$ cat config.mk
export PLATFORM = asap7
export DESIGN_NAME = fnd_scan_capture_flat
export DESIGN_NICKNAME = d
export VERILOG_FILES = /design/src/rtl/fnd_scan_capture_if.sv /design/src/rtl/fnd_scan_capture.sv /design/src/flat_wrapper.sv
export SDC_FILE = /design/constraint.sdc
export NUM_CORES = 1
export LEC_CHECK = 0
export BUFFER_PORTS_ARGS = -buffer_cell BUFx2_ASAP7_75t_R
export CORE_ASPECT_RATIO = 1.75
export CORE_MARGIN = 2
export CORE_UTILIZATION = 60
export CORNER = WC
export DETAILED_ROUTE_END_ITERATION = 7
export GPL_ROUTABILITY_DRIVEN = 0
export HOLD_SLACK_MARGIN = 10.0
export PLACE_DENSITY = 0.92
export SKIP_CTS_REPAIR_TIMING = 1
export SLEW_MARGIN = 20
export SYNTH_ARGS = -nofsm -noshare
export SYNTH_HDL_FRONTEND = slang
export SYNTH_SLANG_ARGS = --single-unit
$ cat constraint.sdc
# times in ps, capacitances in fF
create_clock -name clk -period 1905 [get_ports clk]
set_input_delay 381 -clock clk [delete_from_list [all_inputs] [get_ports clk]]
set_output_delay 381 -clock clk [all_outputs]
set_load 1 [all_outputs]
$ cat src/rtl/fnd_scan_capture_if.sv
// Display scan bus between a 7-segment driver (master) and the capture block (slave).
// The scan lines flow master->slave; the decoded word flows back slave->master.
interface fnd_scan_capture_if #(
  parameter int DIGITS = 8
);
  logic [7:0]          digit;
  logic [7:0]          fnd;
  logic [4*DIGITS-1:0] value;
  logic [DIGITS-1:0]   dp;
  logic [DIGITS-1:0]   bad;
  logic                value_valid;
  logic                value_changed;
  logic                scan_err;

  modport master (
    output digit, fnd,
    input  value, dp, bad, value_valid, value_changed, scan_err
  );

  modport slave (
    input  digit, fnd,
    output value, dp, bad, value_valid, value_changed, scan_err
  );
endinterface

$ cat src/rtl/fnd_scan_capture.sv
// Samples a multiplexed 7-segment scan, decodes each glyph back to a hex nibble and
// publishes the whole word once two consecutive complete frames agree.
module fnd_scan_capture #(
  parameter int DIGITS        = 8,
  parameter int STABLE_CYCLES = 4
) (
  input  logic                 clk,
  input  logic                 reset,
  fnd_scan_capture_if.slave    bus
);

  localparam int CW = $clog2(STABLE_CYCLES) + 1;

  typedef enum logic [1:0] {WAIT_SEL, DWELL, SAMPLED} state_t;

  // Active-low segments {dp,g..a}; dp is ignored. Result is {bad, nibble}.
  function automatic logic [4:0] decode(input logic [6:0] seg);
    logic [4:0] r;
    case (seg)
      7'h40:   r = 5'h00;
      7'h79:   r = 5'h01;
      7'h24:   r = 5'h02;
      7'h30:   r = 5'h03;
      7'h19:   r = 5'h04;
      7'h12:   r = 5'h05;
      7'h02:   r = 5'h06;
      7'h78:   r = 5'h07;
      7'h00:   r = 5'h08;
      7'h10:   r = 5'h09;
      7'h08:   r = 5'h0A;
      7'h03:   r = 5'h0B;
      7'h46:   r = 5'h0C;
      7'h21:   r = 5'h0D;
      7'h06:   r = 5'h0E;
      7'h0E:   r = 5'h0F;
      default: r = 5'h10;
    endcase
    return r;
  endfunction

  state_t              state_q, state_d;
  logic [CW-1:0]       cnt_q, cnt_d;
  logic [7:0]          d_q, f_q, pd_q, pf_q;
  logic [DIGITS-1:0]   mask_q, mask_d;
  logic [4*DIGITS-1:0] fnib_q, fnib_d, pnib_q, pnib_d, value_q, value_d;
  logic [DIGITS-1:0]   fdp_q, fdp_d, pdp_q, pdp_d, odp_q, odp_d;
  logic [DIGITS-1:0]   fbad_q, fbad_d, pbad_q, pbad_d, obad_q, obad_d;
  logic                prv_ok_q, prv_ok_d, pub_q, pub_d, first_q, first_d;
  logic                valid_q, valid_d, changed_q, changed_d, err_q, err_d;

  logic [3:0] low_cnt;
  logic       low_in_range, legal, multi, same, sample, complete, frame_eq;
  logic [2:0] sel_idx;
  logic [4:0] dec;

  // NOTE: every always_comb output gets a default first so no path can infer a latch.
  always_comb begin
    low_cnt      = '0;
    low_in_range = 1'b0;
    sel_idx      = '0;
    for (int i = 0; i < 8; i++) low_cnt = low_cnt + 4'(!d_q[i]);
    for (int i = 0; i < DIGITS; i++) begin
      if (!d_q[i]) begin
        low_in_range = 1'b1;
        sel_idx      = 3'(i);
      end
    end
    legal = low_in_range && (low_cnt == 4'd1);
    multi = (low_cnt >= 4'd2);
    same  = (d_q == pd_q) && (f_q == pf_q);
    dec   = decode(f_q[6:0]);

    state_d = state_q;
    cnt_d   = cnt_q;
    sample  = 1'b0;
    case (state_q)
      WAIT_SEL: begin
        if (legal) begin
          state_d = DWELL;
          cnt_d   = CW'(1);
        end else begin
          cnt_d   = '0;
        end
      end
      DWELL: begin
        if (!legal) begin
          state_d = WAIT_SEL;
          cnt_d   = '0;
        end else if (!same) begin
          cnt_d   = CW'(1);
        end else if (cnt_q == CW'(STABLE_CYCLES - 1)) begin
          sample  = 1'b1;
          state_d = SAMPLED;
        end else begin
          cnt_d   = cnt_q + CW'(1);
        end
      end
      SAMPLED: begin
        if (!legal) begin
          state_d = WAIT_SEL;
          cnt_d   = '0;
        end else if (!same) begin
          state_d = DWELL;
          cnt_d   = CW'(1);
        end
      end
      default: begin
        state_d = WAIT_SEL;
        cnt_d   = '0;
      end
    endcase

    // A completed frame is compared against the previous one before it replaces it.
    complete = &mask_q;
    frame_eq = prv_ok_q && ({fnib_q, fdp_q, fbad_q} == {pnib_q, pdp_q, pbad_q});

    mask_d = complete ? '0 : mask_q;
    fnib_d = fnib_q;
    fdp_d  = fdp_q;
    fbad_d = fbad_q;
    if (sample) begin
      mask_d[sel_idx]           = 1'b1;
      fnib_d[4*sel_idx +: 4]    = dec[3:0];
      fdp_d[sel_idx]            = ~f_q[7];
      fbad_d[sel_idx]           = dec[4];
    end

    pnib_d   = complete ? fnib_q : pnib_q;
    pdp_d    = complete ? fdp_q  : pdp_q;
    pbad_d   = complete ? fbad_q : pbad_q;
    prv_ok_d = prv_ok_q | complete;
    pub_d    = complete && frame_eq;

    valid_d   = pub_q;
    changed_d = pub_q && (first_q || ({pnib_q, pdp_q, pbad_q} != {value_q, odp_q, obad_q}));
    value_d   = pub_q ? pnib_q : value_q;
    odp_d     = pub_q ? pdp_q  : odp_q;
    obad_d    = pub_q ? pbad_q : obad_q;
    first_d   = first_q && !pub_q;
    err_d     = err_q | multi;
  end

  // NOTE: sequential state uses non-blocking assignments so every flop samples pre-edge values.
  always_ff @(posedge clk) begin
    if (!reset) begin
      // NOTE: frame buffers are cleared too, so a stale frame can never match after reset.
      state_q   <= WAIT_SEL;
      cnt_q     <= '0;
      d_q       <= 8'hFF;
      f_q       <= 8'hFF;
      pd_q      <= 8'hFF;
      pf_q      <= 8'hFF;
      mask_q    <= '0;
      fnib_q    <= '0;
      fdp_q     <= '0;
      fbad_q    <= '0;
      pnib_q    <= '0;
      pdp_q     <= '0;
      pbad_q    <= '0;
      prv_ok_q  <= 1'b0;
      pub_q     <= 1'b0;
      first_q   <= 1'b1;
      value_q   <= '0;
      odp_q     <= '0;
      obad_q    <= '0;
      valid_q   <= 1'b0;
      changed_q <= 1'b0;
      err_q     <= 1'b0;
    end else begin
      state_q   <= state_d;
      cnt_q     <= cnt_d;
      d_q       <= bus.digit;
      f_q       <= bus.fnd;
      pd_q      <= d_q;
      pf_q      <= f_q;
      mask_q    <= mask_d;
      fnib_q    <= fnib_d;
      fdp_q     <= fdp_d;
      fbad_q    <= fbad_d;
      pnib_q    <= pnib_d;
      pdp_q     <= pdp_d;
      pbad_q    <= pbad_d;
      prv_ok_q  <= prv_ok_d;
      pub_q     <= pub_d;
      first_q   <= first_d;
      value_q   <= value_d;
      odp_q     <= odp_d;
      obad_q    <= obad_d;
      valid_q   <= valid_d;
      changed_q <= changed_d;
      err_q     <= err_d;
    end
  end

  assign bus.value         = value_q;
  assign bus.dp            = odp_q;
  assign bus.bad           = obad_q;
  assign bus.value_valid   = valid_q;
  assign bus.value_changed = changed_q;
  assign bus.scan_err      = err_q;

endmodule

$ cat src/flat_wrapper.sv
// flat-port wrapper written by rule: the top's interface ports become plain ports
module fnd_scan_capture_flat 
#(
  parameter int DIGITS        = 8,
  parameter int STABLE_CYCLES = 4
)
  (clk, reset, bus_digit, bus_fnd, bus_value, bus_dp, bus_bad, bus_value_valid, bus_value_changed, bus_scan_err);
  fnd_scan_capture_if #(.DIGITS(DIGITS)) bus_i ();
  input  logic clk;
  input  logic reset;
  input wire logic [$bits(bus_i.digit)-1:0] bus_digit;
  input wire logic [$bits(bus_i.fnd)-1:0] bus_fnd;
  output wire logic [$bits(bus_i.value)-1:0] bus_value;
  output wire logic [$bits(bus_i.dp)-1:0] bus_dp;
  output wire logic [$bits(bus_i.bad)-1:0] bus_bad;
  output wire logic [$bits(bus_i.value_valid)-1:0] bus_value_valid;
  output wire logic [$bits(bus_i.value_changed)-1:0] bus_value_changed;
  output wire logic [$bits(bus_i.scan_err)-1:0] bus_scan_err;
  assign bus_i.digit = bus_digit;
  assign bus_i.fnd = bus_fnd;
  assign bus_value = bus_i.value;
  assign bus_dp = bus_i.dp;
  assign bus_bad = bus_i.bad;
  assign bus_value_valid = bus_i.value_valid;
  assign bus_value_changed = bus_i.value_changed;
  assign bus_scan_err = bus_i.scan_err;
  fnd_scan_capture #(.DIGITS(DIGITS), .STABLE_CYCLES(STABLE_CYCLES)) u_core (.clk(clk), .reset(reset), .bus(bus_i));
endmodule
* Word level (Yosys, flattened, before mapping)
Cells that the tools add are included.
** Word-level totals
- Register bits :: 195
- Bits in latches :: 0
- Bits of input ports :: 18
- ROM bits :: 0
- Memories :: 0
- Bits in writable memories :: 0
- Logic and storage cells :: 131
** Cells by class
- Equality and inequality tests :: 28
- $add $sub $neg :: 9
- Bitwise operators :: 4
- Reductions and logical operators :: 22
- Mux-type cells :: 41
- $lt $le $gt $ge :: 3
- Divide/modulo/power cells :: 0
- $mul :: 0
- Shift-type cells :: 2
** Operator list (number)
- one-hot mux 5 bit (16 select lines) :: 1
- equality test 48 bit :: 1
- != test 48 bit :: 1
- negator 5 -> 34 bit :: 1
- variable shift 4 x 34 -> 32 bit, first input constant :: 1
- variable part select 4 x 34 -> 32 bit :: 1
- bitwise mux 32 bit :: 1
- equality test 7 bit, second input constant :: 4
- two-way mux 3 bit :: 9
- adder 4 x 1 -> 4 bit :: 6
- equality test 7 x 5 -> 1 bit, second input constant :: 3
- equality test 7 x 6 -> 1 bit, second input constant :: 3
- bitwise mux 8 bit :: 2
- equality test 8 bit :: 2
- two-way mux 2 bit :: 8
- two-way mux 8 bit :: 2
- two-way mux 1 bit :: 15
- equality test 7 x 2 -> 1 bit, second input constant :: 2
- equality test 7 x 4 -> 1 bit, second input constant :: 2
- logical NOT 1 bit :: 9
- != test 3 bit, second input constant :: 3
- one-hot mux 3 bit (3 select lines) :: 1
- OR 8 bit :: 1
- AND reduction 8 bit :: 1
- 22 further kinds :: 29

* Depth between registers and ports, before layout
Gate-level depths: netlist of run 1.
- Depth in word-level cells :: 13
- Depth in mapped cells :: 14

* Worst setup path after synthesis of run 1
No wires, ideal clock.
- Path kind :: register to register
- Start point :: reg u_core.d_q[7]
- End point :: reg u_core.fnib_q[4]
- Stages on the path, launching flop included :: 13
- Data required time :: 1875.0 ps
- Arrival :: 877.9 ps
- Path buffers :: 1
- Clock period less this slack :: 907.9 ps
- Setup slack :: 997.1 ps
- Cell sequence :: DFFHQNx1 INVx1 FAx1 XOR2x2 FAx1 INVx1 FAx1 OR5x1 OR3x1 OR5x2 BUFx6f OR5x1 NAND2x2
** On the way
- Word-level cells in the longest chain between the ends :: 6
- Elaborated cells between the ends (all ways) :: 15
- Those cells by class :: add/sub: 2; eq/ne: 2; shift: 2; mux: 6; reduce/logical: 3
** Ends and longest elaborated chain
- from (decl) :: line fnd_scan_capture.sv:43 : logic [7:0] d_q, f_q, pd_q, pf_q;
- from (signal assigned) :: line fnd_scan_capture.sv:172 : d_q <= bus.digit;
- logical NOT 1 bit :: line fnd_scan_capture.sv:61 : for (int i = 0; i < 8; i++) low_cnt = low_cnt + 4'(!d_q[i]);
- adder 4 x 1 -> 4 bit :: line fnd_scan_capture.sv:61
- equality test 4 x 1 -> 1 bit :: line fnd_scan_capture.sv:68 : legal = low_in_range && (low_cnt == 4'd1);
- logical AND 1 bit :: line fnd_scan_capture.sv:68
- two-way mux 1 bit :: line fnd_scan_capture.sv:86 : if (!legal) begin
- two-way mux 1 bit :: line fnd_scan_capture.sv:76 : case (state_q)
- to (signal assigned) :: line fnd_scan_capture.sv:177 : fnib_q <= fnib_d;
- to (decl) :: line fnd_scan_capture.sv:45 : logic [4*DIGITS-1:0] fnib_q, fnib_d, pnib_q, pnib_d, value_q, value_d;
Parallel ways exist; a longest one is shown, timed or not.
A chain may end at the register's enable or synchronous reset.

* Worst setup path in the final report of run 1
Same ends and word-level chain as after synthesis.

==> results of run 1 <==
==> cell type report <==
cell class	instances	share of cell area
inverters	150	0.04500
multi-input cells	597	0.4529
flip-flops and latches	195	0.3893
repair buffers	76	0.04101
clock inverters	13	0.01497
clock buffers	19	0.02684
well taps	150	0.02993
==> per-layer routing <==
layer | GRT usage | vias to the layer above | wire length (um)
M1 | - | 3501 | -
M2 | 0.1659 | 4930 | 900
M3 | 0.2115 | 578 | 1651
M4 | 0.02477 | 68 | 246
M5 | 0.03404 | 0 | 122
M6 | 0 | 0 | 0
M7 | 0 | - | 0
==> cells in the final DEF (no fill, tap or decap), types with 2 or more instances in the layout <==
cell          instances
BUFx2                71
AO222x2               2
OAI21x1               3
AND5x1                5
XOR2x2               44
OR5x1                10
NOR3x1                4
OA211x2             144
BUFx10               17
AO22x1               34
XNOR2x2              23
OA21x2               20
NAND2x1             137
AO21x1                9
INVx1               149
DFFHQNx1            194
OR4x1                27
AND2x2                4
INVx3                 2
CKINVDCx5p33          2
AO32x1                2
OR2x2                23
INVx5                 6
BUFx4f                2
OR3x1                34
AOI21x1               2
NOR2x1               20
AND3x1               12
AND4x1               17
AO221x1               9
OR5x2                 5
FAx1                  3
==> how the worst min path moves through the flow <==
stage	from	to	slack [ps]	depth (start not counted)
detailed placement	u_core.d_q[0]$_SDFF_PN1_	u_core.pd_q[0]$_SDFF_PN1_	84	1
finish	u_core.d_q[0]$_SDFF_PN1_	u_core.pd_q[0]$_SDFF_PN1_	84	1
global route	u_core.first_q$_SDFF_PN1_	u_core.first_q$_SDFF_PN1_	86	1
CTS	u_core.d_q[0]$_SDFF_PN1_	u_core.pd_q[0]$_SDFF_PN1_	85	1
floorplan	u_core.first_q$_SDFF_PN1_	u_core.first_q$_SDFF_PN1_	79	1
global placement	u_core.first_q$_SDFF_PN1_	u_core.first_q$_SDFF_PN1_	81	1
==> metrics by stage <==
stage / hold slack [ps] / instances
4_1_cts: 84.65 / 1198
6_report: 83.77 / 1200
2_1_floorplan: 79.04 / 1152
5_1_grt: 86.25 / 1200
3_5_place_dp: 84.25 / 1166
3_3_place_gp: 81.44 / 1166
==> cells in the mapped netlist, drive strengths merged <==
master	instances	area, um^2
AO22	34	4.461
AO32	2	0.2333
XNOR2	23	3.689
OR5	15	1.823
NOR3	4	0.6415
AO222	2	0.3499
OR2	23	2.012
OA211	144	16.80
OR3	34	2.974
AO21	9	0.7873
OAI21	3	0.3499
AND4	17	1.735
DFFHQN	195	56.86
INV	150	6.561
OA21	20	2.041
NAND3	1	0.1604
AND3	12	1.050
NAND2	138	12.13
AO221	9	1.312
OR4	28	2.872
AND2	4	0.3499
FA	3	0.6124
BUF	210	15.79
AOI21	2	0.2333
XOR2	45	7.232
NOR2	20	1.750
AND5	5	0.5832
==> cells by family after synthesis <==
family | Yosys count | synth area share
AO/OA/AOI/OAI | 225 | 0.1827
XOR/XNOR | 68 | 0.07511
adder cells (fa/ha/maj) | 3 | 0.004212
buffers and inverters | 360 | 0.1537
flip-flops | 195 | 0.3911
AND/OR/NAND/NOR | 301 | 0.1931
==> power breakdown <==
| part | internal (mW) | switching, mW | leakage, nW |
|---|---|---|---|
| logic | 0.00415 | 0.00439 | 1410 |
| clock network | 0.0375 | 0.0382 | 105 |
| registers | 0.0962 | 0.00155 | 516 |
==> worst register-to-register path, stage delays in order, from the launching register on <==
cell and delay, ps:
DFFHQNx1 103, INVx1 59, FAx1 136, XOR2x2 79, FAx1 65, INVx1 31, FAx1 82, OR5x1 97
OR3x1 51, OR5x2 126, OR5x1 91, NAND2x2 24
==> out/metrics.yaml, run 1 <==
clock_tree:
  htree_levels: 4
  clock_latency_ps: 131
  clk_pin_slew_ps: 28
  clk_path_buf_depth: 2
  tritoncts: "done"
  root_buffer: "BUFx4"
  cts_buffers: 17
  cts_sinks: 195
finish:
  design_area_um2: 146.1
  final_util: 0.6186
  antenna_cells: 0
  multi_input_area_um2: 66.18
  seqCellArea_um2: 56.89
  drive_above_1_share: 0.3590
  area_delta_synth_final_pct: 0.5014
  fin_nets: 1058
  fillerInstances: 1080
power:
  finalPower_mw: 0.1840
  power_density_mw_per_mm2: 1260
  ir_worst_vdd_mv: 0.4432
  leakage_nw: 2030
floorplan:
  ios: 69
  dieArea_um2: 387.7
  initial_core_util: 0.6156
  die_x_um: 15.77
  die-height_um: 24.59
  core-area_um2: 236.2
  fp-row-count: 75
detailed_routing:
  via_per_inst: 7.564
  avgRoutedWirePerCell_um: 2.433
  drt-total-wl_um: 2920
  num_vias: 9077
  drtIter0Drc: 341
  drc_errors: 0
  antenna_left: 0
  dr.pass1.iters: 4
sta:
  max-slew-margin-rel: 0.1387
  hold_violations: 0
  period_needed_ps: 965.6
  rsz0062_at_grt: "false"
  setup_ws_ps: 939.4
  clock.fmax_ghz: 1.036
  setup_viol: 0
  tns_ps: 0
  finalCritPeriodShare: 0.5069
  tightest_slew_ps: 275.6
  fin_skew_ps: 8.921
  slew_violations: 0
place:
  hpwl_um: 2174
  dpl_cell_area_um2: 139.6
  place_ws_ps: 944.8
  io_buffers: 68
setup_path:
  max_stage_delay_ps: 136
  endpoint: "u_core.fnib_q[4]$_SDFFE_PN0P_"
  cp-startpoint: "u_core.d_q[7]$_SDFF_PN1_"
  cp_common_cell: "FAx1"
  crit_type: "flop to flop"
  reg2reg_to: "u_core.fnib_q[4]$_SDFFE_PN0P_"
  worstRegToRegCells: 11
  cp_num_cells: 11
  arrival_ps: 1073
  cp_top_family: "simple AND/OR/NAND/NOR gates"
  critPathBufInv: 2
  crit_path_start_kind: "flop"
  r2r_start: "u_core.d_q[7]$_SDFF_PN1_"
  r2r_slack_ps: 939
  end_kind: "flop"
  worstPathMaxFanout: 13
  path_cells: "INVx1 > FAx1 > XOR2x2 > FAx1 > INVx1 > FAx1 > OR5x1 > OR3x1 > OR5x2 > OR5x1 > NAND2x2"
  cp_slowest_cell: "FAx1"
  crit_required_ps: 2012
grt:
  grt_pass1_wl_um: 4460
  grt_pass1_vias: 8440
  grt_max_degree: 116
  overflow: 0
  gr-usage-all-layers: 0.09089
yosys:
  synth_seq_cells: 195
  yosys_warnings: 1
  synthesis.area_um2: 145.4
  syn_avg_cell_area_um2: 0.1262
  syn_nets: 1173
  synthDistinctLibCells: 34
  yosysSeqAreaShare: 0.3911
  syn-instance-count: 1152
min_path:
  hold_class: "flop to flop"
flow_run:
  cap_viol_max_count: 0
run_status:
  outcome: "finished, final reports clean"
No activity file was read; power rests on OpenSTA's default activity.
==> run 2: changes to the inputs <==
ABC_AREA = 1   (was default)
CORE_UTILIZATION = 56   (was 60)
PLACE_DENSITY = 0.9   (was 0.92)
clock period = 875 ps   (was 1905 ps; I/O delays follow)
==> run 2 against run 1 <==
  * Global-route usage grew 0.53 points
  * Clock skew grew 4.4 ps
  * Combinational power increased to 3.9 times the previous value
  * Power rose to 2.6 times the previous value
==> out/metrics.yaml, run 2 <==
run_status:
  outcome: "finished, final reports clean"
yosys:
  synthDistinctLibCells: 41
  synthTopCellsByCount: "202 x OA21x2, 195 x DFFHQNx1, 188 x INVx1"
  syn_avg_cell_area_um2: 0.1308
  synthTopCellsByArea: "DFFHQNx1 37%, OA21x2 13%, INVx1 5.3%"
  synth_top_cell_by_area: "DFFHQNx1"
  syn-instance-count: 1176
  syn_nets: 1197
  yosysSeqAreaShare: 0.3695
  async_flop_share: 0
  synthMostInstantiatedCell: "OA21x2"
  synth_top_area_frac: 0.3695
  synthesis.area_um2: 153.9
  yosys_warnings: 1
  ys.flop_type: "DFFHQNx1"
  synth_seq_cells: 195
power:
  power_frac_seq: 0.451
  p_int_mw: 0.3631
  leakage_nw: 2230
  p_comb_frac: 0.082
  power.share.switching: 0.2313
  power.switching_mw: 0.1100
  ir_worst_vdd_mv: 1.498
  pwr-share-clk: 0.467
  power_density_mw_per_mm2: 2837
finish:
  multi_input_area_um2: 82.84
  seqCellArea_um2: 56.88
  fin_nets: 1238
  design_area_um2: 167.5
  fillerInstances: 1247
  drive_above_1_share: 0.3610
  antenna_cells: 0
  layout.cells.most_common: "OA21x2"
  layout_common_cells: "202 x OA21x2, 194 x DFFHQNx1, 184 x INVx1"
  area_delta_synth_final_pct: 8.879
floorplan:
  initial_core_util: 0.5711
  fp-row-count: 80
  dieArea_um2: 428.6
  die_x_um: 16.53
  core-area_um2: 269.4
  die-height_um: 25.93
  ios: 69
grt:
  grt_max_degree: 71
  grt_pass1_vias: 9623
  overflow: 0
  grt_pass1_wl_um: 5232
  gr-usage-all-layers: 0.09620
setup_path:
  arrival_ps: 910
  end_kind: "flop"
  worstPathMaxFanout: 14
  crit_path_start_kind: "flop"
  crit_required_ps: 956
  crit_type: "flop to flop"
sta:
  period_needed_ps: 829.8
  clock.fmax_ghz: 1.205
  tightest_slew_ps: 249.4
  slew_violations: 0
  setup_viol: 0
  finalCritPeriodShare: 0.9483
  max-slew-margin-rel: 0.2208
  tns_ps: 0
  holdWs_ps: 78.57
  rsz0062_at_grt: "false"
  hold_violations: 0
  fin_skew_ps: 13.32
detailed_routing:
  drc_errors: 0
  drtIter0Drc: 277
  drt-total-wl_um: 3418
  wl_m4_um: 244
  antenna_left: 0
  num_vias: 10180
  wl_m3_um: 1945
  m2Wirelength_um: 1030
  avgRoutedWirePerCell_um: 2.459
  via_per_inst: 7.327
  dr.pass1.iters: 4
place:
  dpl_cell_area_um2: 159.5
  io_buffers: 68
  hpwl_um: 2708
clock_tree:
  root_buffer: "BUFx8"
  clk_path_buf_depth: 2
  cts_sinks: 195
  htree_levels: 4
  tritoncts: "done"
  clk_pin_slew_ps: 20
  cts_buffers: 17
  clock_latency_ps: 121
flow_run:
  cap_viol_max_count: 0
min_path:
  hold_class: "flop to flop"
==> run 2: cell count changes in the layout (fill, tap and decap cells not counted), moves of 30 or more <==
| cell | delta |
|---|---|
| AOI21x1 | +52 |
| AOI22x1 | +33 |
| INVx1 | +35 |
| NAND2x1 | -72 |
| NAND3x1 | +31 |
| NOR2x1 | +42 |
| OA211x2 | -142 |
| OA21x2 | +182 |
| OAI21x1 | +50 |
| OR3x1 | -30 |
==> run 2: power by group through the flow <==
stage	clock network, mW	registers (mW)	logic, mW
floorplan	0	0.219	0.0363
global placement	0	0.221	0.0382
detailed placement	0	0.221	0.0388
CTS	0.222	0.214	0.0390
global route	0.228	0.214	0.0407
finish	0.222	0.214	0.0391
==> run 2: final timing paths <==
| check | from | to | slack [ps] | cells after the start |
|---|---|---|---|---|
| max reg2reg | u_core.d_q[7]$_SDFF_PN1_ | u_core.fbad_q[4]$_SDFFE_PN0P_ | 45 | 12 |
| min | u_core.bus.scan_err$_SDFF_PN0_ | u_core.bus.scan_err$_SDFF_PN0_ | 79 | 1 |
| max | u_core.d_q[7]$_SDFF_PN1_ | u_core.fbad_q[4]$_SDFFE_PN0P_ | 45 | 12 |
| min reg2reg | u_core.bus.scan_err$_SDFF_PN0_ | u_core.bus.scan_err$_SDFF_PN0_ | 79 | 1 |
==> run 2: through the flow <==
stage	util	instances	power (mW)	worst slack, ps
CTS	0.6218	1390	0.4750	49.65
finish	0.6218	1390	0.4753	45.21
global placement	0.5918	1358	0.2590	78.71
detailed placement	0.5918	1358	0.2597	55.82
global route	0.6218	1390	0.4827	5.840
floorplan	-	1176	0.2558	14.24
==> run 2: layout make-up <==
type,instances,area share
Multi-Input combinational cell,724,0.4945
Inverter,194,0.05187
Tap cell,160,0.02785
Clock inverter,6,0.006179
Timing Repair Buffer,85,0.03812
Clock buffer,26,0.04203
Sequential cell,195,0.3395
==> run 2: logic make-up after synthesis <==
| family | after synthesis | synth area share |
|---|---|---|
| flops | 195 | 0.3695 |
| xor+xnor | 60 | 0.06339 |
| compound gates | 389 | 0.2860 |
| buf+inv | 257 | 0.09210 |
| simple gates | 272 | 0.1850 |
| fa+ha+maj | 3 | 0.003980 |
==> run 2: metal layers <==
layer / track usage / up-vias / share of wire
M7: 0 / - / 0
M6: 0 / 0 / 0
M5: 0.04458 / 0 / 0.058
M4: 0.01863 / 83 / 0.071
M3: 0.2304 / 630 / 0.57
M2: 0.1684 / 5542 / 0.30
M1: - / 3929 / -
==> run 2: worst max-delay path, cell delays in order, from the launching register on <==
cell and delay, ps:
DFFHQNx1 91, INVx3 23, FAx1 88, XOR2x2 57
FAx1 89, INVx1 30, FAx1 85, INVx1 30
AND5x2 69, NAND3x2 75, BUFx2 96, OAI21x1 34
AOI21x1 23
==> run 3: changes to the inputs <==
CORE_UTILIZATION = 40   (was 56)
CTS_BUF_LIST = BUFx8_ASAP7_75t_R   (was default)
PLACE_DENSITY = 0.72   (was 0.9)
==> run 3 against run 2 <==
  * Non-clock buffer count rose by 3
  * Clock-buffer cell count fell by 7
  * Maximum frequency rose by 0.36%
  * Utilization fell by 18 points
  * Combinational power barely moved
  * Flip-flop and latch count did not move
  * Routed wire length rose by 3.9%
  * Register-to-register slack improved by 3 ps
  * Global-route usage fell by 2.1 points
  * Largest cell class unchanged
  * Highest routed layer unchanged
==> out/metrics.yaml, run 3 (same netlist as run 2, synthesis figures left out) <==
place:
  place_ws_ps: 5.519
  io_buffers: 68
  hpwl_um: 2876
sta:
  fin_skew_ps: 7.518
  rsz0062_at_grt: "false"
  tns_ps: 0
  holdWs_ps: 79.63
  setup_viol: 0
  clock.fmax_ghz: 1.209
  setup_ws_ps: 48.19
  max-slew-margin-rel: 0.2559
  period_needed_ps: 826.8
  hold_violations: 0
  finalCritPeriodShare: 0.9449
  tightest_slew_ps: 238.1
  slew_violations: 0
floorplan:
  initial_core_util: 0.4069
  core-area_um2: 378.1
  die-height_um: 29.95
  ios: 69
  die_x_um: 18.83
  dieArea_um2: 563.8
  fp-row-count: 95
clock_tree:
  clock_latency_ps: 99
  root_buffer: "BUFx8"
  tritoncts: "done"
  clk_path_buf_depth: 2
  cts_buffers: 17
  cts_sinks: 195
  htree_levels: 4
  clk_pin_slew_ps: 29
grt:
  grt_pass1_vias: 9409
  grt_max_degree: 59
  gr-usage-all-layers: 0.07559
  overflow: 0
  grt_pass1_wl_um: 5363
flow_run:
  cap_viol_max_count: 0
finish:
  area_delta_synth_final_pct: 8.509
  fillerInstances: 1845
  antenna_cells: 0
  layout.cells.most_common: "OA21x2"
  layout_common_cells: "202 x OA21x2, 194 x DFFHQNx1, 185 x INVx1"
  final_util: 0.4416
  multi_input_area_um2: 82.90
  seqCellArea_um2: 56.88
  drive_above_1_share: 0.3625
  fin_nets: 1241
setup_path:
  cp_top_family: "adder cells"
  r2r_slack_ps: 48
  max_stage_delay_ps: 94
  crit_path_start_kind: "flop"
  end_kind: "flop"
  arrival_ps: 895
  critPathBufInv: 4
  cp_common_cell: "FAx1"
  r2r_start: "u_core.d_q[7]$_SDFF_PN1_"
  crit_type: "flop to flop"
  reg2reg_to: "u_core.fnib_q[23]$_SDFFE_PN0P_"
  cp-startpoint: "u_core.d_q[7]$_SDFF_PN1_"
  path_cells: "INVx3 > FAx1 > XOR2x2 > FAx1 > INVx1 > FAx1 > INVx1 > AND5x2 > NAND3x2 > BUFx5 > OAI21x1 > AOI21x1"
  worstRegToRegCells: 12
  endpoint: "u_core.fnib_q[23]$_SDFFE_PN0P_"
  crit_required_ps: 943
  cp_slowest_cell: "BUFx5"
  worstPathMaxFanout: 29
  cp_num_cells: 12
detailed_routing:
  antenna_left: 0
  avgRoutedWirePerCell_um: 2.495
  num_vias: 10020
  drt-total-wl_um: 3550
  drc_errors: 0
  dr.pass1.iters: 4
  via_per_inst: 7.041
  drtIter0Drc: 168
power:
  leakage_nw: 2193
  finalPower_mw: 0.3998
  ir_worst_vdd_mv: 1.102
  power_density_mw_per_mm2: 2395
run_status:
  outcome: "finished, final reports clean"
min_path:
  hold_class: "flop to flop"
## run 3: cell types whose count changed in the layout (fill, tap and decap cells not counted), sizes merged
cell / previous run / this run
CKINVDC: 2 / 6
INV: 198 / 201
BUF: 111 / 107
## run 3: layer usage
metal,GRT usage,up-vias,wire [um]
M2,0.1327,5529,1129
M6,0,0,0
M3,0.1852,489,2056
M4,0.01842,68,231
M5,0.02454,0,132
M1,-,3933,-
M7,0,-,0
## run 3: worst min-delay path by stage
| stage | startpoint | to | slack (ps) | cells after the start |
|---|---|---|---|---|
| 3_3_place_gp | u_core.cnt_q[2]$_SDFFE_PN0P_ | u_core.cnt_q[2]$_SDFFE_PN0P_ | 80 | 1 |
| 4_1_cts | u_core.cnt_q[2]$_SDFFE_PN0P_ | u_core.cnt_q[2]$_SDFFE_PN0P_ | 81 | 1 |
| 5_1_grt | u_core.cnt_q[2]$_SDFFE_PN0P_ | u_core.cnt_q[2]$_SDFFE_PN0P_ | 84 | 1 |
| 6_report | u_core.bus.scan_err$_SDFF_PN0_ | u_core.bus.scan_err$_SDFF_PN0_ | 80 | 1 |
| 2_1_floorplan | u_core.bus.scan_err$_SDFF_PN0_ | u_core.bus.scan_err$_SDFF_PN0_ | 77 | 1 |
| 3_5_place_dp | u_core.cnt_q[2]$_SDFFE_PN0P_ | u_core.cnt_q[2]$_SDFFE_PN0P_ | 80 | 1 |
## run 3: stage by stage
step | cell area (um^2) | std cells
2_1_floorplan | 153.9 | 1176
3_3_place_gp | 160.2 | 1386
3_5_place_dp | 160.6 | 1388
4_1_cts | 166.5 | 1420
5_1_grt | 167.0 | 1423
6_report | 167.0 | 1423
## run 3: final cells by class
cell class / count / share of cell area
sequential: 195 / 0.3406
clock buffer: 19 / 0.01991
tap: 190 / 0.03318
timing repair buffer: 88 / 0.04226
inverter: 194 / 0.05204
multi-input combinational: 724 / 0.4965
clock inverter: 13 / 0.01546
## run 3: power by group
group	leakage [nW]	total (mW)	internal, mW	switching [mW]
clock	87.4	0.148	0.0658	0.0820
combinational	1590	0.0389	0.0156	0.0217
sequential	516	0.213	0.209	0.00329
total	2190	0.400	0.291	0.107
## run 3: worst reg2reg max path, delay by kind of cell, from the launching register on
family                   cells  stage delay [ps]
AO/OA/AOI/OAI                2               65
XOR/XNOR                     1               58
adder cells (fa/ha/maj)      3              264
buffers and inverters        4              177
flip-flops                   1               93
AND/OR/NAND/NOR              2              142
